[config.mk]
export PLATFORM = asap7
export DESIGN_NAME = mem_arbiter_flat
export DESIGN_NICKNAME = d
export VERILOG_FILES = /design/src/rtl/mem_arbiter_if.sv /design/src/rtl/mem_arbiter.sv /design/src/flat_wrapper.sv
export SDC_FILE = /design/constraint.sdc
export NUM_CORES = 1
export LEC_CHECK = 0
export BUFFER_PORTS_ARGS = -buffer_cell BUFx2_ASAP7_75t_R
export CAP_MARGIN = 5
export CORE_MARGIN = 1
export CORE_UTILIZATION = 45
export CORNER = BC
export DETAILED_ROUTE_END_ITERATION = 8
export PLACE_DENSITY = 0.76
export SETUP_SLACK_MARGIN = 15.0
export SLEW_MARGIN = 20
export SYNTH_ARGS = -nofsm -noshare
export SYNTH_HDL_FRONTEND = slang
export SYNTH_SLANG_ARGS = --single-unit
export TNS_END_PERCENT = 30
[constraint.sdc]
# times in ps, capacitances in fF
create_clock -name clk -period 352 [get_ports clk]
set_clock_uncertainty 15 [all_clocks]
set_input_delay 52.8 -clock clk [delete_from_list [all_inputs] [get_ports clk]]
set_output_delay 52.8 -clock clk [all_outputs]
set_load 5 [all_outputs]
[src/rtl/mem_arbiter_if.sv]
// Bundle of requester-side (F, D) and memory_interface-side signals around mem_arbiter.
// The slave modport is the arbiter's view; the master modport is the requesters/memory view.
interface mem_arbiter_if #(
  parameter int IO_BITS  = 2,
  parameter int CMD_BITS = 8
);
  logic                f_req;
  logic                d_req;
  logic [CMD_BITS-1:0] f_cmd;
  logic [CMD_BITS-1:0] d_cmd;
  logic                f_rd;
  logic                d_rd;
  logic                f_gnt;
  logic                d_gnt;
  logic [IO_BITS-1:0]  f_tx_data;
  logic [IO_BITS-1:0]  d_tx_data;
  logic                f_tx_next;
  logic                d_tx_next;
  logic                f_rx_valid;
  logic                d_rx_valid;
  logic                f_done;
  logic                d_done;
  logic                m_cmd_valid;
  logic [CMD_BITS-1:0] m_cmd;
  logic                m_cmd_started;
  logic [IO_BITS-1:0]  m_tx_data;
  logic                m_tx_next;
  logic                m_tx_done;
  logic                m_rx_data_valid;
  logic                m_rx_done;
  logic                owner;
  logic                busy;

  modport slave (
    input  f_req, d_req, f_cmd, d_cmd, f_rd, d_rd, f_tx_data, d_tx_data,
    input  m_cmd_started, m_tx_next, m_tx_done, m_rx_data_valid, m_rx_done,
    output f_gnt, d_gnt, f_tx_next, d_tx_next, f_rx_valid, d_rx_valid, f_done, d_done,
    output m_cmd_valid, m_cmd, m_tx_data, owner, busy
  );

  modport master (
    output f_req, d_req, f_cmd, d_cmd, f_rd, d_rd, f_tx_data, d_tx_data,
    output m_cmd_started, m_tx_next, m_tx_done, m_rx_data_valid, m_rx_done,
    input  f_gnt, d_gnt, f_tx_next, d_tx_next, f_rx_valid, d_rx_valid, f_done, d_done,
    input  m_cmd_valid, m_cmd, m_tx_data, owner, busy
  );
endinterface

[src/rtl/mem_arbiter.sv]
// Shares one memory_interface TX/RX channel between fetch (F) and decoder data (D).
// D has priority; after STARVE_LIMIT consecutive D grants with F waiting, F wins once.
module mem_arbiter #(
  parameter int IO_BITS      = 2,
  parameter int CMD_BITS     = 8,
  parameter int STARVE_LIMIT = 4
) (
  input  logic         clk,
  input  logic         rst_n,
  mem_arbiter_if.slave bus
);

  localparam int STREAK_W = $clog2(STARVE_LIMIT + 1);

  typedef enum logic [1:0] {IDLE, CMD, TX, RX} state_t;

  state_t              state;
  state_t              state_nxt;
  logic                owner_q;
  logic                rd_lat;
  logic [STREAK_W-1:0] streak;
  logic [CMD_BITS-1:0] cmd_q;
  logic                f_done_q;
  logic                d_done_q;
  logic                grant;
  logic                win_d;
  logic                done_nxt;
  logic                starve;
  logic                tx_phase;
  logic                rx_phase;

  assign starve = bus.f_req && (streak == STREAK_W'(STARVE_LIMIT));

  always_ff @(posedge clk or negedge rst_n) begin
    if (!rst_n) state <= IDLE;
    else        state <= state_nxt;
  end

  // Grants are held off while reset is asserted so a held request cannot leak a gnt pulse.
  always_comb begin
    state_nxt = state;
    grant     = 1'b0;
    win_d     = 1'b0;
    done_nxt  = 1'b0;
    case (state)
      IDLE: begin
        if (rst_n && bus.d_req && !starve) begin
          grant     = 1'b1;
          win_d     = 1'b1;
          state_nxt = CMD;
        end else if (rst_n && bus.f_req) begin
          grant     = 1'b1;
          state_nxt = CMD;
        end
      end
      CMD: if (bus.m_cmd_started) state_nxt = TX;
      TX: begin
        if (bus.m_tx_done) begin
          if (!rd_lat || bus.m_rx_done) begin
            done_nxt  = 1'b1;
            state_nxt = IDLE;
          end else begin
            state_nxt = RX;
          end
        end
      end
      RX: begin
        if (bus.m_rx_done) begin
          done_nxt  = 1'b1;
          state_nxt = IDLE;
        end
      end
      default: state_nxt = IDLE;
    endcase
  end

  // Streak counts D wins that happened while F was waiting; any F win or idle F clears it.
  always_ff @(posedge clk or negedge rst_n) begin
    if (!rst_n) begin
      owner_q  <= 1'b0;
      rd_lat   <= 1'b0;
      streak   <= '0;
      cmd_q    <= '0;
      f_done_q <= 1'b0;
      d_done_q <= 1'b0;
    end else begin
      f_done_q <= done_nxt && !owner_q;
      d_done_q <= done_nxt && owner_q;
      if (grant) begin
        owner_q <= win_d;
        cmd_q   <= win_d ? bus.d_cmd : bus.f_cmd;
        rd_lat  <= win_d ? bus.d_rd  : bus.f_rd;
        if (win_d && bus.f_req) begin
          if (streak != STREAK_W'(STARVE_LIMIT)) streak <= streak + STREAK_W'(1);
        end else begin
          streak <= '0;
        end
      end
    end
  end

  assign tx_phase = (state == CMD) || (state == TX);
  assign rx_phase = (state == TX)  || (state == RX);

  assign bus.f_gnt       = grant && !win_d;
  assign bus.d_gnt       = grant && win_d;
  assign bus.m_cmd_valid = (state == CMD);
  assign bus.m_cmd       = cmd_q;
  assign bus.m_tx_data   = owner_q ? bus.d_tx_data : bus.f_tx_data;
  assign bus.f_tx_next   = bus.m_tx_next && !owner_q && tx_phase;
  assign bus.d_tx_next   = bus.m_tx_next && owner_q && tx_phase;
  assign bus.f_rx_valid  = bus.m_rx_data_valid && !owner_q && rx_phase;
  assign bus.d_rx_valid  = bus.m_rx_data_valid && owner_q && rx_phase;
  assign bus.f_done      = f_done_q;
  assign bus.d_done      = d_done_q;
  assign bus.owner       = owner_q;
  assign bus.busy        = (state != IDLE);

endmodule
[src/flat_wrapper.sv]
// flat-port wrapper written by rule: the top's interface ports become plain ports
module mem_arbiter_flat 
#(
  parameter int IO_BITS      = 2,
  parameter int CMD_BITS     = 8,
  parameter int STARVE_LIMIT = 4
)
  (clk, rst_n, bus_f_req, bus_d_req, bus_f_cmd, bus_d_cmd, bus_f_rd, bus_d_rd, bus_f_tx_data, bus_d_tx_data, bus_m_cmd_started, bus_m_tx_next, bus_m_tx_done, bus_m_rx_data_valid, bus_m_rx_done, bus_f_gnt, bus_d_gnt, bus_f_tx_next, bus_d_tx_next, bus_f_rx_valid, bus_d_rx_valid, bus_f_done, bus_d_done, bus_m_cmd_valid, bus_m_cmd, bus_m_tx_data, bus_owner, bus_busy);
  mem_arbiter_if #(.IO_BITS(IO_BITS), .CMD_BITS(CMD_BITS)) bus_i ();
  input  logic clk;
  input  logic rst_n;
  input wire logic [$bits(bus_i.f_req)-1:0] bus_f_req;
  input wire logic [$bits(bus_i.d_req)-1:0] bus_d_req;
  input wire logic [$bits(bus_i.f_cmd)-1:0] bus_f_cmd;
  input wire logic [$bits(bus_i.d_cmd)-1:0] bus_d_cmd;
  input wire logic [$bits(bus_i.f_rd)-1:0] bus_f_rd;
  input wire logic [$bits(bus_i.d_rd)-1:0] bus_d_rd;
  input wire logic [$bits(bus_i.f_tx_data)-1:0] bus_f_tx_data;
  input wire logic [$bits(bus_i.d_tx_data)-1:0] bus_d_tx_data;
  input wire logic [$bits(bus_i.m_cmd_started)-1:0] bus_m_cmd_started;
  input wire logic [$bits(bus_i.m_tx_next)-1:0] bus_m_tx_next;
  input wire logic [$bits(bus_i.m_tx_done)-1:0] bus_m_tx_done;
  input wire logic [$bits(bus_i.m_rx_data_valid)-1:0] bus_m_rx_data_valid;
  input wire logic [$bits(bus_i.m_rx_done)-1:0] bus_m_rx_done;
  output wire logic [$bits(bus_i.f_gnt)-1:0] bus_f_gnt;
  output wire logic [$bits(bus_i.d_gnt)-1:0] bus_d_gnt;
  output wire logic [$bits(bus_i.f_tx_next)-1:0] bus_f_tx_next;
  output wire logic [$bits(bus_i.d_tx_next)-1:0] bus_d_tx_next;
  output wire logic [$bits(bus_i.f_rx_valid)-1:0] bus_f_rx_valid;
  output wire logic [$bits(bus_i.d_rx_valid)-1:0] bus_d_rx_valid;
  output wire logic [$bits(bus_i.f_done)-1:0] bus_f_done;
  output wire logic [$bits(bus_i.d_done)-1:0] bus_d_done;
  output wire logic [$bits(bus_i.m_cmd_valid)-1:0] bus_m_cmd_valid;
  output wire logic [$bits(bus_i.m_cmd)-1:0] bus_m_cmd;
  output wire logic [$bits(bus_i.m_tx_data)-1:0] bus_m_tx_data;
  output wire logic [$bits(bus_i.owner)-1:0] bus_owner;
  output wire logic [$bits(bus_i.busy)-1:0] bus_busy;
  assign bus_i.f_req = bus_f_req;
  assign bus_i.d_req = bus_d_req;
  assign bus_i.f_cmd = bus_f_cmd;
  assign bus_i.d_cmd = bus_d_cmd;
  assign bus_i.f_rd = bus_f_rd;
  assign bus_i.d_rd = bus_d_rd;
  assign bus_i.f_tx_data = bus_f_tx_data;
  assign bus_i.d_tx_data = bus_d_tx_data;
  assign bus_i.m_cmd_started = bus_m_cmd_started;
  assign bus_i.m_tx_next = bus_m_tx_next;
  assign bus_i.m_tx_done = bus_m_tx_done;
  assign bus_i.m_rx_data_valid = bus_m_rx_data_valid;
  assign bus_i.m_rx_done = bus_m_rx_done;
  assign bus_f_gnt = bus_i.f_gnt;
  assign bus_d_gnt = bus_i.d_gnt;
  assign bus_f_tx_next = bus_i.f_tx_next;
  assign bus_d_tx_next = bus_i.d_tx_next;
  assign bus_f_rx_valid = bus_i.f_rx_valid;
  assign bus_d_rx_valid = bus_i.d_rx_valid;
  assign bus_f_done = bus_i.f_done;
  assign bus_d_done = bus_i.d_done;
  assign bus_m_cmd_valid = bus_i.m_cmd_valid;
  assign bus_m_cmd = bus_i.m_cmd;
  assign bus_m_tx_data = bus_i.m_tx_data;
  assign bus_owner = bus_i.owner;
  assign bus_busy = bus_i.busy;
  mem_arbiter #(.IO_BITS(IO_BITS), .CMD_BITS(CMD_BITS), .STARVE_LIMIT(STARVE_LIMIT)) u_core (.clk(clk), .rst_n(rst_n), .bus(bus_i));
endmodule
[asap7_excerpts/config.mk]
# Excerpt of asap7/config.mk
# A value set with ?= is a default, which the design's own settings replace.
export DONT_USE_CELLS          = *x1p*_ASAP7* *xp*_ASAP7*
export DONT_USE_CELLS          += SDF* ICG*
export PLACE_DENSITY ?= 0.60
export MIN_ROUTING_LAYER       ?= M2
export MIN_CLK_ROUTING_LAYER   ?= M4
export MAX_ROUTING_LAYER       ?= M7
[asap7_excerpts/tech.lef]
# Excerpt of asap7/lef/asap7_tech_1x_201209.lef
LAYER M2
  TYPE ROUTING ;
  DIRECTION HORIZONTAL ;
  WIDTH 0.018 ;
  PITCH 0.045 0.036 ;
END M2
LAYER M3
  TYPE ROUTING ;
  DIRECTION VERTICAL ;
  PITCH 0.036 ;
  WIDTH 0.018 ;
END M3
LAYER M4
  TYPE ROUTING ;
  DIRECTION HORIZONTAL ;
  PITCH 0.048 ;
  WIDTH 0.024 ;
END M4
LAYER M5
  TYPE ROUTING ;
  DIRECTION VERTICAL ;
  PITCH 0.048 ;
  WIDTH 0.024 ;
END M5
LAYER M6
  TYPE ROUTING ;
  DIRECTION HORIZONTAL ;
  PITCH 0.064 ;
  WIDTH 0.032 ;
END M6
LAYER M7
  TYPE ROUTING ;
  DIRECTION VERTICAL ;
  PITCH 0.064 ;
  WIDTH 0.032 ;
  TYPE ROUTING ;
  DIRECTION VERTICAL ;
END M7
# Excerpt of asap7/lef/asap7sc7p5t_28_R_1x_220121a.lef
SITE asap7sc7p5t
  CLASS CORE ;
  SIZE 0.054 BY 0.270 ;
END asap7sc7p5t
[asap7_excerpts/setRC.tcl]
# Excerpt of asap7/setRC.tcl
# Resistance in kohm and capacitance in fF, per um of wire. Final timing uses extracted values instead.
set_layer_rc -layer M2 -resistance 4.62311E-02 -capacitance 1.84542E-01
set_layer_rc -layer M3 -resistance 3.63251E-02 -capacitance 1.53955E-01
set_layer_rc -layer M4 -resistance 2.03083E-02 -capacitance 1.89434E-01
set_layer_rc -layer M5 -resistance 1.93005E-02 -capacitance 1.71593E-01
set_layer_rc -layer M6 -resistance 1.18619E-02 -capacitance 1.76146E-01
set_layer_rc -layer M7 -resistance 1.25311E-02 -capacitance 1.47030E-01
set_wire_rc -signal -resistance 3.23151E-02 -capacitance 1.73323E-01
set_wire_rc -clock -resistance 5.13971E-02 -capacitance 1.44549E-01
[asap7_excerpts/cells.lib]
/* An excerpt, not the whole library; the values are those that the flow read. It holds, for a
   selection of cell families, the type with the most instances after synthesis (run 1). It also
   covers part of the worst setup path after synthesis (run 1). Delay tables are given for some arcs
   of that path. Further tables are examples, with their first few index points only. Units and
   nominal conditions, the same in each file, are given once. Everything else is left out. */
/* asap7/lib/NLDM/asap7sc7p5t_AO_RVT_FF_nldm_211120.lib.gz */
library (asap7sc7p5t_AO_RVT_FF_nldm_211120) {
  delay_model : table_lookup;
  capacitive_load_unit (1,ff);
  leakage_power_unit : "1pW";
  time_unit : "1ps";
  voltage_unit : "1V";
  nom_temperature : 0;
  nom_voltage : 0.77;
  operating_conditions (PVT_0P77V_0C) {
    process : 1;
    temperature : 0;
    voltage : 0.77;
  }
  cell (AO21x1_ASAP7_75t_R) {
    area : 0.08748;
    leakage_power () {
      value : 82.0151;
    }
    pin (Y) {
      direction : output;
      function : "(A1 * A2) + (B)";
      max_capacitance : 46.08;
    }
    pin (A1) {
      direction : input;
      capacitance : 0.620008;
    }
    pin (A2) {
      direction : input;
      capacitance : 0.634173;
    }
    pin (B) {
      direction : input;
      capacitance : 0.634463;
    }
  }
}
/* asap7/lib/NLDM/asap7sc7p5t_INVBUF_RVT_FF_nldm_220122.lib.gz */
library (asap7sc7p5t_INVBUF_RVT_FF_nldm_211120) {
  lu_table_template (delay_template_7x7_x1) {
    variable_1 : input_net_transition;
    variable_2 : total_output_net_capacitance;
  }
  cell (BUFx2_ASAP7_75t_R) {
    area : 0.0729;
    pin (Y) {
      direction : output;
      function : "A";
      max_capacitance : 92.16;
      timing () {
        related_pin : "A";
        timing_sense : positive_unate;
        timing_type : combinational;
        cell_rise (delay_template_7x7_x1) {
          index_1 ("5, 10, 20, 40, 80, 160, 320");
          index_2 ("1.44, 2.88, 5.76, 11.52, 23.04, 46.08, 92.16");
          values ( \
            "12.833, 15.1458, 19.2469, 27.0069, 42.2618, 72.6543, 133.354", \
            "14.375, 16.6819, 20.7855, 28.5441, 43.7948, 74.1835, 134.892", \
            "17.1077, 19.4002, 23.4934, 31.2509, 46.5124, 76.8973, 137.61", \
            "20.8177, 23.184, 27.2907, 35.1222, 50.3904, 80.7705, 141.482", \
            "25.6039, 28.1015, 32.3042, 40.0777, 55.4388, 85.8452, 146.558", \
            "31.6728, 34.398, 38.8072, 46.5747, 61.8341, 92.0182, 152.527", \
            "38.4882, 41.6179, 46.4592, 54.3858, 69.8277, 100.137, 160.306" \
          );
        }
      }
    }
    pin (A) {
      direction : input;
      capacitance : 0.577042;
    }
  }
  cell (INVx1_ASAP7_75t_R) {
    area : 0.04374;
    leakage_power () {
      value : 32.6162;
    }
    pin (Y) {
      direction : output;
      function : "!A";
      max_capacitance : 46.08;
    }
    pin (A) {
      direction : input;
      capacitance : 0.683716;
    }
  }
}
/* asap7/lib/NLDM/asap7sc7p5t_OA_RVT_FF_nldm_211120.lib.gz */
library (asap7sc7p5t_OA_RVT_FF_nldm_211120) {
  cell (OA221x2_ASAP7_75t_R) {
    area : 0.23328;
    leakage_power () {
      value : 151.408;
    }
    pin (Y) {
      direction : output;
      function : "(A1 * B1 * C) + (A1 * B2 * C) + (A2 * B1 * C) + (A2 * B2 * C)";
      max_capacitance : 92.16;
    }
    pin (A1) {
      direction : input;
      capacitance : 0.961795;
    }
    pin (A2) {
      direction : input;
      capacitance : 1.02501;
    }
    pin (B1) {
      direction : input;
      capacitance : 0.942725;
    }
    pin (B2) {
      direction : input;
      capacitance : 1.00898;
    }
    pin (C) {
      direction : input;
      capacitance : 0.985599;
    }
  }
}
/* asap7/lib/NLDM/asap7sc7p5t_SIMPLE_RVT_FF_nldm_211120.lib.gz */
library (asap7sc7p5t_SIMPLE_RVT_FF_nldm_250407) {
  lu_table_template (delay_template_7x7) {
    variable_1 : input_net_transition;
    variable_2 : total_output_net_capacitance;
  }
  cell (AND2x2_ASAP7_75t_R) {
    area : 0.08748;
    pin (Y) {
      direction : output;
      function : "(A * B)";
      max_capacitance : 92.16;
      timing () {
        related_pin : "B";
        timing_sense : positive_unate;
        timing_type : combinational;
        cell_rise (delay_template_7x7) {
          index_1 ("5, 10, 20, 40, 80, 160, 320");
          index_2 ("1.44, 2.88, 5.76, 11.52, 23.04, 46.08, 92.16");
          values ( \
            "14.5526, 17.064, 21.3821, 29.3052, 44.6323, 75.0805, 135.871", \
            "16.0074, 18.5079, 22.8394, 30.7643, 46.0984, 76.553, 137.348", \
            "18.674, 21.1732, 25.5252, 33.439, 48.7714, 79.2408, 140.036", \
            "22.2, 24.7497, 29.1523, 37.1895, 52.5519, 83.0027, 143.811", \
            "26.787, 29.3834, 33.8191, 41.8233, 57.2419, 87.7866, 148.593", \
            "32.2677, 35.0826, 39.6322, 47.6557, 62.9111, 93.4601, 154.605", \
            "38.3376, 41.5458, 46.4652, 54.6509, 69.957, 100.328, 161.188" \
          );
        }
      }
    }
    pin (A) {
      direction : input;
      capacitance : 0.565527;
    }
    pin (B) {
      direction : input;
      capacitance : 0.577011;
    }
  }
}
/* asap7/lib/NLDM/asap7sc7p5t_SEQ_RVT_FF_nldm_220123.lib */
library (asap7sc7p5t_SEQ_RVT_FF_nldm_220123) {
  power_lut_template (passive_power_template_7x1) {
    variable_1 : input_transition_time;
  }
  cell (DFFASRHQNx1_ASAP7_75t_R) {
    area : 0.37908;
    leakage_power () {
      value : 190.671;
    }
    pin (QN) {
      direction : output;
      function : "IQN";
      max_capacitance : 46.08;
    }
    pin (CLK) {
      direction : input;
      capacitance : 0.503152;
      internal_power () {
        when : "(!D * !RESETN * !SETN * !QN)";
        rise_power (passive_power_template_7x1) {
          index_1 ("5, 10");
          values ( \
            "0.3345, 0.32966" \
          );
        }
      }
    }
    pin (D) {
      direction : input;
      capacitance : 0.623429;
    }
    pin (RESETN) {
      direction : input;
      capacitance : 0.802909;
    }
    pin (SETN) {
      direction : input;
      capacitance : 1.16446;
    }
    ff (IQN,IQNN) {
      clear : "!SETN";
      clocked_on : "CLK";
      next_state : "!D";
      preset : "!RESETN";
    }
  }
}
Use of the excerpt's cells after synthesis (run 1)
instances and area
  cell              count  total area (µm²)
  INVx1             18     0.787
  DFFASRHQNx1       17     6.444
  AO21x1            13     1.137
  OA221x2           8      1.866
  AND2x2            6      0.525
  BUFx2             2      0.146
  other types (19)  42     4.797
  total             106    15.703

Slew, load and delay along the worst setup path after synthesis (run 1)
OpenSTA, ideal clock, no wires.

launch
  path kind = input -> output
  input arrival = 52.8 ps

arcs
  cell    pins    transitions   slew at the input (ps)  output load (fF)  arc delay (ps)
  OA21x2  B -> Y  rise -> rise  0.0                     2.55              17.3
  AND3x1  C -> Y  rise -> rise  11.9                    1.56              21.0
  BUFx2   A -> Y  rise -> rise  14.0                    9.19              26.5
  AND2x2  B -> Y  rise -> rise  30.1                    5.00              26.2

at the end point
  arrival = 143.8 ps
  required time = 284.2 ps
  setup slack = 140.4 ps

==> results of run 1 <==
routing by layer:
| layer | share of wire (%) | vias to the layer above |
|---|---|---|
| M7 | 0 | - |
| M6 | 0 | 0 |
| M5 | 4.9 | 0 |
| M4 | 15 | 20 |
| M3 | 46 | 76 |
| M2 | 34 | 646 |
| M1 | - | 486 |
flip-flops by register name, summed over array words and instances (netlist names):
name,flops
u_core.state,2
u_core.bus.m_cmd,8
u_core.rd_lat,1
u_core.bus.owner,1
u_core.bus.d_done,1
u_core.streak,3
u_core.bus.f_done,1
cell type report:
| cell class | count | area, um2 | share of cell area, % |
|---|---|---|---|
| flip-flops and latches | 17 | 6.44 | 30.7 |
| multi-input cells | 65 | 7.73 | 36.8 |
| tie cells | 17 | 0.744 | 3.54 |
| well taps | 42 | 1.22 | 5.83 |
| clock buffers | 4 | 0.292 | 1.39 |
| repair buffers | 52 | 3.81 | 18.1 |
| inverters | 18 | 0.787 | 3.74 |
final timing paths:
| check | startpoint | end | depth (start not counted) |
|---|---|---|---|
| max | u_core.state[1]$_DFFE_PN0P_ | bus_d_gnt | 3 |
| min | rst_n | u_core.bus.d_done$_DFF_PN0_ | 1 |
| max reg2reg | u_core.state[1]$_DFFE_PN0P_ | u_core.rd_lat$_DFFE_PN0P_ | 4 |
| min reg2reg | u_core.bus.m_cmd[2]$_DFFE_PN0P_ | u_core.bus.m_cmd[2]$_DFFE_PN0P_ | 2 |
| max in group asynchronous | rst_n | u_core.bus.m_cmd[6]$_DFFE_PN0P_ | 1 |
| min in group clk | bus_m_tx_done | u_core.state[1]$_DFFE_PN0P_ | 3 |
placed cells by master (no fill, tap or decap), types with 2 or more instances in the layout:
master	count
OAI21x1	2
OA21x2	3
NAND2x1	6
AO21x1	13
AND2x2	6
DFFASRHQNx1	17
OA221x2	8
INVx1	18
AND3x1	6
BUFx2	55
TIEHIx1	17
AO21x2	6
NOR2x1	3
OA211x2	3
metrics by stage:
stage	worst slack (ps)	hold slack, ps
floorplan	140	20.9
CTS	79.1	11.2
detailed placement	89.5	32.9
global route	72.5	11.4
finish	78.0	10.8
global placement	90.0	33.5
power breakdown:
group,internal (mW),switching (mW)
registers,0.110,0.0317
logic,0.114,0.142
clock network,0.0152,0.0218
total,0.238,0.196
worst max-delay path: cells and delay by family, from the launching register on:
kind | cells | cell delay (ps)
AO/OA/AOI/OAI | 1 | 40
buffers and inverters | 1 | 27
flip-flops | 1 | 70
AND/OR/NAND/NOR | 1 | 32
logic make-up after synthesis:
kind of cell | synth area share (%)
AO/OA/AOI/OAI | 34.1
AND/OR/NAND/NOR | 14.1
buffers and inverters | 9.47
flip-flops | 41.0
XOR/XNOR | 1.02
other | 0.279
==> impl_summary.txt, run 1 <==
----------------------------------------------------
[Setup path]
  Cell-by-cell trace of the critical path ... AND4x1 > OA31x2 > BUFx2
  Critical Path Slowest Stage Cell ... DFFASRHQNx1
  Startpoint class of the critical path ... flip-flop
  WP data arrival ... between 200 and 250 ps
  Endpoint class of the critical path ... output pin
  Maximum fanout along the worst path ... 15
  R2R Setup Slk ... approximately 140 ps
  Delay of the slowest cell on the worst path ... around 70 ps
  Critical path data required time ... ~280 ps
  Worst setup path class ... flip-flop to output pin

[Floorplanning]
  Starting Density ... 47.5%
  Io pins ... 52
  Die ar. ... around 63 um2
  Die Y-Extent ... between 7 and 8 um
  Cell Rows ... 21
  Placeable core region ... 33.1 um2
  Chip width ... a little under 8 um

[STA]
  Total count of hold-check failures in the final report ... 0
  Final-report max-slew violation count ... 0
  Post-layout minimum cycle time ... between 200 and 300 ps
  Worst Tran Pin Value ... 75.7 ps
  Number of setup violations in the final report ... 0
  Worst slew margin relative to its limit ... between 70% and 80%
  Final worst-path cycle share ... 77.8%
  Setup TNS ... 0 ps
  Unrepaired setup endpoints after global routing ... false
  Fmax ... between 3 and 4 GHz

[CTS]
  Number of buffers created by CTS ... 3
  Hold-fix buffer count after cts ... 0
  CTS clock-pin slew for the worst setup and hold paths ... between 20 and 25 ps
  Clk sink count ... 17
  Maximum level of the CTS H-tree ... 1
  CTS tree ... done
  Cell at the root of the clock tree ... BUFx2
  CTS max path bufs ... 2
  Post CTS Setup Buffer Count ... 0
  Number of instances resized during post-cts repair ... 0
  Worst-Skew Late Latency ... ~32 ps

[Detailed routing]
  Drc violations ... 0
  First-pass iteration count of the detailed router ... 2
  Number of violations reported at the end of detailed-routing iteration 0 ... 37
  Per-cell via count in the routed design ... ~5.7
  Final antenna-violating net count ... 0
  M3 wirelength from detailed routing ... about 150 um
  M4 routed wirelength ... approximately 48 um
  Overall routed net length ... about 330 um
  M2 wire length ... 112 um
  Via count of the routed design ... ~1200
  Per-cell routed wire length ... 1.53 um

[Global routing]
  Number of global-route vias before repair ... around 1300
  Final global-route overflow total ... 0
  Global routing usage summed across all routing layers ... between 6 and 7%
  Layer with the highest usage after global routing ... M3
  M3 Use GR ... approximately 14%
  M2 usage in global routing ... 13.4%
  M4 demand-to-capacity share in global routing ... approximately 3.7%
  Global-route wire length before repair ... around 540 um
  Largest net degree at the start of global routing ... 21

[Synthesis]
  Most common cell in the synthesized netlist ... INVx1
  Async SR Flop Fraction ... between 90% and 100%
  Yosys warns ... 1
  Synth cell count leaders ... INVx1 (18), DFFASRHQNx1 (17), AO21x1 (13)
  Post-synth top flop ... DFFASRHQNx1
  Post-synthesis cell count ... about 110
  Share of the synthesized area in the top cell type ... about two fifths
  Number of distinct standard cells referenced by the synthesized netlist ... 25
  Cell taking the most area after synthesis ... DFFASRHQNx1
  Number of register bits inferred by synthesis ... 17
  Mean instance size in the synthesized netlist ... 0.148 um2
  Area of the mapped netlist ... ~16 um2
  Largest cells by area after synthesis ... DFFASRHQNx1 (41%), OA221x2 (12%), AO21x1 (7.2%)
  Sequential-to-total area share from yosys stat ... between 40% and 50%

[Final layout]
  # diodes ... 0
  Final design instance area without fill ... between 20 and 25 um2
  Area growth syn-to-layout ... 33.9%
  Utilization after layout ... between 60% and 70%
  Fraction of layout cells with a size suffix above 1 ... roughly half
  NumNets Final ... about 200
  Number of fillers in the final layout ... 183
  Post-layout instance count excluding filler cells ... between 200 and 250

[Placed design]
  Number of placed instances, taps included ... around 210
  Final weighted congestion in routability-driven placement ... 0.500
  Cell area after placement ... about 21 um2
  Port buffer count ... 51
  Half-perimeter wire length after placement ... 277 um

[Job]
  Number of maximum-capacitance violations ... 0

[Status]
  Outcome ... complete, no violations

[Worst hold path]
  Worst min-delay path class ... primary input to asynchronous set/reset pin

[Power and ir drop]
  Worst supply voltage drop on vdd ... just under 0.01 V
  Power density of the placed cells ... just over 20000 nW/um2
  Post-layout power ... around 0.43 mW
  Leakage power total ... 9.62 nW

----------------------------------------------------
No activity file was read; power rests on OpenSTA's default activity.
==> run 2, diff against run 1 <==
- clock period: 352 -> 280 ps (I/O delays scaled with it)
==> impl_summary.txt, run 2 (synthesized netlist as in run 1, its figures left out) <==
----------------------------------------------------
[STA]
  Number of setup violations in the final report ... 0 (unchanged)
  Worst hold margin ... 7.45 ps (was 10.8 ps)
  Final worst-path cycle share ... roughly 92%
  Final-report max-slew violation count ... 0 (unchanged)
  Unrepaired setup endpoints after global routing ... false (unchanged)
  Worst Tran Pin Value ... 74.4 ps (was 75.7 ps)
  Post-layout minimum cycle time ... between 200 and 300 ps
  Worst slew margin relative to its limit ... 76.7% (was 76.3%)
  Total count of hold-check failures in the final report ... 0 (unchanged)
  Fmax ... between 3 and 4 GHz
  Setup TNS ... 0 ps (unchanged)

[Detailed routing]
  Number of violations reported at the end of detailed-routing iteration 0 ... 10 (was 37)
  Per-cell via count in the routed design ... 5.69 (was 5.71)
  Via count of the routed design ... 1234 (was 1228)
  Drc violations ... 0 (unchanged)
  First-pass iteration count of the detailed router ... 2 (unchanged)
  Final antenna-violating net count ... 0 (unchanged)
  Overall routed net length ... 341 um (was 329 um)
  Per-cell routed wire length ... 1.57 um (was 1.53 um)

[Placed design]
  Port buffer count ... 51 (unchanged)
  Final weighted congestion in routability-driven placement ... 0.532 (was 0.500)
  Half-perimeter wire length after placement ... 277 um (about the same)
  Number of placed instances, taps included ... 213 (was 211)

[Power and ir drop]
  Relative contribution of the clock network to total power ... 11.9% (was 8.5%)
  Power density of the placed cells ... 26800 nW/um2 (was 20600 nW/um2)
  Worst supply voltage drop on vdd ... 0.0122 V (was 0.00975 V)
  Combinational share of power ... 58.5% (was 58.9%)
  Post-layout power ... 0.572 mW (was 0.434 mW)
  Sw frac ... 43.7% (was 45.1%)
  Relative contribution of sequential cells to total power ... 29.6% (was 32.6%)
  Leakage power total ... 9.95 nW (was 9.62 nW)
  Switching component of the power ... 0.250 mW (was 0.196 mW)
  Cell-internal power ... 0.322 mW (was 0.238 mW)

[CTS]
  CTS tree ... done (unchanged)
  Worst-Skew Late Latency ... 33 ps (was 32 ps)
  Post CTS Setup Buffer Count ... 0 (unchanged)
  CTS clock-pin slew for the worst setup and hold paths ... 23 ps (was 21 ps)
  Cell at the root of the clock tree ... BUFx2 (unchanged)
  Maximum level of the CTS H-tree ... 1 (unchanged)
  Hold-fix buffer count after cts ... 0 (unchanged)
  Clk sink count ... 17 (unchanged)
  Number of instances resized during post-cts repair ... 0 (unchanged)
  CTS max path bufs ... 2 (unchanged)
  Number of buffers created by CTS ... 3 (unchanged)

[Global routing]
  Global-route wire length before repair ... 559 um (was 539 um)
  Final global-route overflow total ... 0 (unchanged)
  Largest net degree at the start of global routing ... 18 (was 21)
  Global routing usage summed across all routing layers ... 7.20% (was 6.85%)
  Number of global-route vias before repair ... 1309 (was 1285)

[Final layout]
  Register Area ... 6.44 um2 (unchanged)
  Area growth syn-to-layout ... 36.0% (was 33.9%)
  NumNets Final ... 207 (was 205)
  Flip-flop count of the largest register after layout ... 8 (unchanged)
  Post-layout instance count excluding filler cells ... 217 (was 215)
  # diodes ... 0 (unchanged)
  Total area of multi-input combinational cells ... 7.73 um2 (unchanged)
  Fraction of layout cells with a size suffix above 1 ... 50.9% (was 50.3%)
  Number of fillers in the final layout ... 171 (was 183)
  Most frequent standard cell in the layout excluding fill and tap cells ... BUFx2 (unchanged)
  Most frequent cells in the layout ... BUFx2 (54), INVx1 (18), DFFASRHQNx1 (17), TIEHIx1 (17), AO21x1 (13) (was BUFx2 (55), INVx1 (18), DFFASRHQNx1 (17), TIEHIx1 (17), AO21x1 (13))

[Setup path]
  Cells on worst reg2reg path ... 4 (unchanged)
  Maximum fanout along the worst path ... 15 (unchanged)
  Worst setup path class ... flip-flop to output pin (unchanged)
  Endpoint of the most critical register-to-register path ... u_core.rd_lat$_DFFE_PN0P_ (unchanged)
  Critical Path Slowest Stage Cell ... DFFASRHQNx1 (unchanged)
  Endpoint class of the critical path ... output pin (unchanged)
  R2R Setup Slk ... 78 ps (was 143 ps)
  WP data arrival ... 199 ps (was 206 ps)
  Cell-by-cell trace of the critical path ... AND4x1 > OA31x2 > BUFx2 (unchanged)
  Critical path data required time ... 223 ps (was 284 ps)
  Delay of the slowest cell on the worst path ... 64 ps (was 70 ps)
  Startpoint class of the critical path ... flip-flop (unchanged)
  Reg2Reg Launch Point ... u_core.state[0]$_DFFE_PN0P_ (was u_core.state[1]$_DFFE_PN0P_)

[Floorplanning]
  Io pins ... 52 (unchanged)
  Die ar. ... 62.5 um2 (unchanged)
  Die Y-Extent ... 7.91 um (unchanged)
  Placeable core region ... 33.1 um2 (unchanged)
  Chip width ... 7.91 um (unchanged)
  Starting Density ... 47.5% (unchanged)
  Cell Rows ... 21 (unchanged)

[Status]
  Outcome ... complete, no violations (unchanged)

[Job]
  Number of maximum-capacitance violations ... 0 (unchanged)

[Worst hold path]
  Worst min-delay path class ... primary input to asynchronous set/reset pin (unchanged)

----------------------------------------------------
[run 2: changes by cell type in the layout (fill, tap and decap cells not counted), sizes merged]
cell	change
BUF	+2
[run 2: through the flow]
step                cell area (um2)  util (%)  setup WS [ps]
floorplan                      16.4         -           89.5
global placement               20.9      63.2           64.5
detailed placement             20.9      63.2           63.1
CTS                            21.4      64.6           23.1
global route                   21.4      64.6           15.2
finish                         21.4      64.6           23.6
[run 2: area by class of cell]
cell class	instances	share of cell area, %
clock buffers	4	2.12
tie cells	17	3.48
well taps	42	5.73
flip-flops and latches	17	30.2
repair buffers	54	18.6
inverters	18	3.69
multi-input cells	65	36.2
[run 2: power by group through the flow]
stage / sequential (mW) / combinational (mW) / clock [mW]
final: 0.169 / 0.335 / 0.0684
after global routing: 0.172 / 0.348 / 0.0718
after CTS: 0.170 / 0.337 / 0.0694
after detailed placement: 0.172 / 0.335 / 0
after global placement: 0.172 / 0.332 / 0
after floorplan: 0.163 / 0.277 / 0
[run 2: layer usage]
metal  vias to the layer above  part of all wire [%]  wire length (um)  global-route usage, %
M1                         490                     -                 -                      -
M2                         626                    33               112                   13.6
M3                          96                    46               158                   14.5
M4                          22                    15                50                   3.79
M5                           0                   5.9                20                   3.71
M6                           0                     0                 0                      0
M7                           -                     0                 0                      0
[run 2: worst max path at each step]
stage / startpoint / to / slack [ps]
after floorplan: u_core.state[1]$_DFFE_PN0P_ / u_core.rd_lat$_DFFE_PN0P_ / 89
after global placement: u_core.state[0]$_DFFE_PN0P_ / bus_d_gnt / 65
after detailed placement: u_core.state[0]$_DFFE_PN0P_ / bus_d_gnt / 63
after CTS: u_core.state[0]$_DFFE_PN0P_ / bus_d_gnt / 23
after global routing: u_core.state[0]$_DFFE_PN0P_ / bus_d_gnt / 15
final: u_core.state[0]$_DFFE_PN0P_ / bus_d_gnt / 24
[run 2: critical path, delay by kind of cell, from the launching register on]
kind                   cells  cell delay [ps]
AOI/OAI and AO/OA          1               40
buffers and inverters      1               27
DFF                        1               64
and+or+nand+nor            1               31
==> run 3, diff against run 2 <==
- BUFFER_PORTS_ARGS: -buffer_cell BUFx2_ASAP7_75t_R -> default
- DONT_BUFFER_PORTS: default -> 1
- PLACE_DENSITY: 0.76 -> default
==> impl_summary.txt, run 3 (synthesized netlist as in run 1, its figures left out) <==
----------------------------------------------------
[Power and ir drop]
  Power density of the placed cells ... 27900 nW/um2 (was 26800 nW/um2)
  Worst supply voltage drop on vdd ... 0.0138 V (was 0.0122 V)
  Leakage power total ... 7.38 nW (was 9.95 nW)

[Floorplanning]
  Die ar. ... 62.5 um2 (unchanged)
  Chip width ... 7.91 um (unchanged)
  Io pins ... 52 (unchanged)
  Placeable core region ... 33.1 um2 (unchanged)
  Cell Rows ... 21 (unchanged)
  Starting Density ... 47.5% (unchanged)
  Die Y-Extent ... 7.91 um (unchanged)

[STA]
  Post-layout minimum cycle time ... 243 ps (was 256 ps)
  Final-report max-slew violation count ... 0 (unchanged)
  Fmax ... 4.12 GHz (was 3.90 GHz)
  Total count of hold-check failures in the final report ... 0 (unchanged)
  Worst slew margin relative to its limit ... 75.4% (was 76.7%)
  Unrepaired setup endpoints after global routing ... false (unchanged)
  Final worst-path cycle share ... 86.6% (was 91.6%)
  Setup TNS ... 0 ps (unchanged)
  Number of setup violations in the final report ... 0 (unchanged)
  Worst Tran Pin Value ... 78.8 ps (was 74.4 ps)

[Placed design]
  Port buffer count ... 0 (was 51)
  Half-perimeter wire length after placement ... 245 um (was 277 um)
  Number of placed instances, taps included ... 160 (was 213)
  Final weighted congestion in routability-driven placement ... 0.558 (was 0.532)

[Job]
  Number of maximum-capacitance violations ... 0 (unchanged)

[Detailed routing]
  Per-cell routed wire length ... 1.90 um (was 1.57 um)
  Drc violations ... 0 (unchanged)
  Overall routed net length ... 316 um (was 341 um)
  M4 routed wirelength ... 56 um (was 50 um)
  Per-cell via count in the routed design ... 6.46 (was 5.69)
  Number of violations reported at the end of detailed-routing iteration 0 ... 11 (was 10)
  M2 wire length ... 94 um (was 112 um)
  M3 wirelength from detailed routing ... 139 um (was 158 um)
  Via count of the routed design ... 1072 (was 1234)
  First-pass iteration count of the detailed router ... 2 (unchanged)
  Final antenna-violating net count ... 0 (unchanged)

[CTS]
  CTS max path bufs ... 2 (unchanged)
  Number of instances resized during post-cts repair ... 0 (unchanged)
  Clk sink count ... 17 (unchanged)
  CTS tree ... done (unchanged)
  CTS clock-pin slew for the worst setup and hold paths ... 22 ps (was 23 ps)
  Worst-Skew Late Latency ... 33 ps (about the same)
  Cell at the root of the clock tree ... BUFx2 (unchanged)
  Maximum level of the CTS H-tree ... 1 (unchanged)
  Number of buffers created by CTS ... 3 (unchanged)

[Setup path]
  Reg2Reg Launch Point ... u_core.state[1]$_DFFE_PN0P_ (was u_core.state[0]$_DFFE_PN0P_)
  Startpoint class of the critical path ... flip-flop (unchanged)
  Cell-by-cell trace of the critical path ... AND4x1 > OA31x2 (was AND4x1 > OA31x2 > BUFx2)
  Endpoint of the most critical register-to-register path ... u_core.streak[2]$_DFFE_PN0P_ (was u_core.rd_lat$_DFFE_PN0P_)
  Maximum fanout along the worst path ... 15 (unchanged)
  Delay of the slowest cell on the worst path ... 70 ps (was 64 ps)
  Critical Path Slowest Stage Cell ... DFFASRHQNx1 (unchanged)
  Critical path data required time ... 223 ps (about the same)
  Worst setup path class ... flip-flop to output pin (unchanged)
  R2R Setup Slk ... 62 ps (was 78 ps)
  Cells on worst reg2reg path ... 4 (unchanged)
  Cell family contributing the most delay on the critical path ... flip-flops (unchanged)
  Endpoint class of the critical path ... output pin (unchanged)
  WP data arrival ... 186 ps (was 199 ps)
  Buffers and inverters on the worst path ... 0 (was 1)
  Timing startpoint of the critical path ... u_core.state[1]$_DFFE_PN0P_ (was u_core.state[0]$_DFFE_PN0P_)

[Final layout]
  Utilization after layout ... 52.8% (was 64.6%)
  Most frequent cells in the layout ... INVx1 (18), DFFASRHQNx1 (17), TIEHIx1 (17) (was BUFx2 (54), INVx1 (18), DFFASRHQNx1 (17), TIEHIx1 (17), AO21x1 (13))
  Most frequent standard cell in the layout excluding fill and tap cells ... INVx1 (was BUFx2)
  Post-layout instance count excluding filler cells ... 166 (was 217)
  # diodes ... 0 (unchanged)
  Flip-flop count of the largest register after layout ... 8 (unchanged)
  Area growth syn-to-layout ... 11.1% (was 36.0%)
  Fraction of layout cells with a size suffix above 1 ... 30.6% (was 50.9%)
  NumNets Final ... 156 (was 207)

[Worst hold path]
  Cell count of the worst hold path ... 2
  Worst min-delay path class ... primary input to flip-flop (was primary input to asynchronous set/reset pin)
  Worst-case hold path end point ... u_core.streak[2]$_DFFE_PN0P_
  Min-delay src ... bus_f_req

[Global routing]
  Final global-route overflow total ... 0 (unchanged)
  Largest net degree at the start of global routing ... 18 (unchanged)
  Global-route wire length before repair ... 485 um (was 559 um)
  Number of global-route vias before repair ... 1021 (was 1309)
  Global routing usage summed across all routing layers ... 6.35% (was 7.20%)

[Status]
  Outcome ... complete, no violations (unchanged)

----------------------------------------------------
run 3: cell count changes in the layout (fill, tap and decap cells not counted), sizes merged:
cell  delta
BUF     -51
run 3: worst max-delay path by stage:
| stage | end | slack, ps | depth (start not counted) |
|---|---|---|---|
| 2_1_floorplan | u_core.rd_lat$_DFFE_PN0P_ | 89 | 6 |
| 5_1_grt | bus_d_gnt | 33 | 2 |
| 4_1_cts | bus_d_gnt | 38 | 2 |
| 3_3_place_gp | u_core.rd_lat$_DFFE_PN0P_ | 69 | 4 |
| 6_report | bus_d_gnt | 37 | 2 |
| 3_5_place_dp | u_core.rd_lat$_DFFE_PN0P_ | 66 | 4 |
run 3: worst register-to-register path, delay by kind of cell (launching register included):
family          cells  stage delay, ps
flops               1              70
simple gates        1              34
compound gates      3              86
run 3: area by class of cell:
cell class	instances	area, um2
Clock buffer	4	0.292
Fill cell	185	15.6
Inverter	18	0.787
Multi-Input combinational cell	65	7.73
Sequential cell	17	6.44
Tap cell	42	1.22
Tie cell	17	0.744
Timing Repair Buffer	3	0.233
run 3: per-stage QoR:
stage          instance area (um2)  power (mW)  hold WS (ps)  setup WS, ps
6_report                      17.5       0.486          4.12          37.4
4_1_cts                       17.5       0.489          2.89          38.0
3_3_place_gp                  17.0       0.439          10.5          69.0
2_1_floorplan                 16.4       0.440          10.1          89.5
5_1_grt                       17.5       0.502          2.16          33.4
3_5_place_dp                  17.0       0.441          10.4          66.2
run 3: layer usage:
metal | up-vias | track usage [%] | share of wire (%)
M3 | 99 | 12.9 | 44
M7 | - | 0 | 0
M4 | 25 | 4.55 | 18
M6 | 0 | 0 | 0
M1 | 388 | - | -
M2 | 560 | 10.9 | 30
M5 | 0 | 3.07 | 8.2
run 3: what timing repair did:
action                    4_1_cts  5_1_grt
setup buffers                   0        0
hold endpoints to repair       17        0
hold buffers                    2        0
run 3: where the power goes:
group / leakage (nW) / switching [mW] / internal (mW)
clock network: 0.174 / 0.0283 / 0.0191
registers: 1.88 / 0.0397 / 0.138
logic: 5.32 / 0.162 / 0.0991
total: 7.38 / 0.230 / 0.256
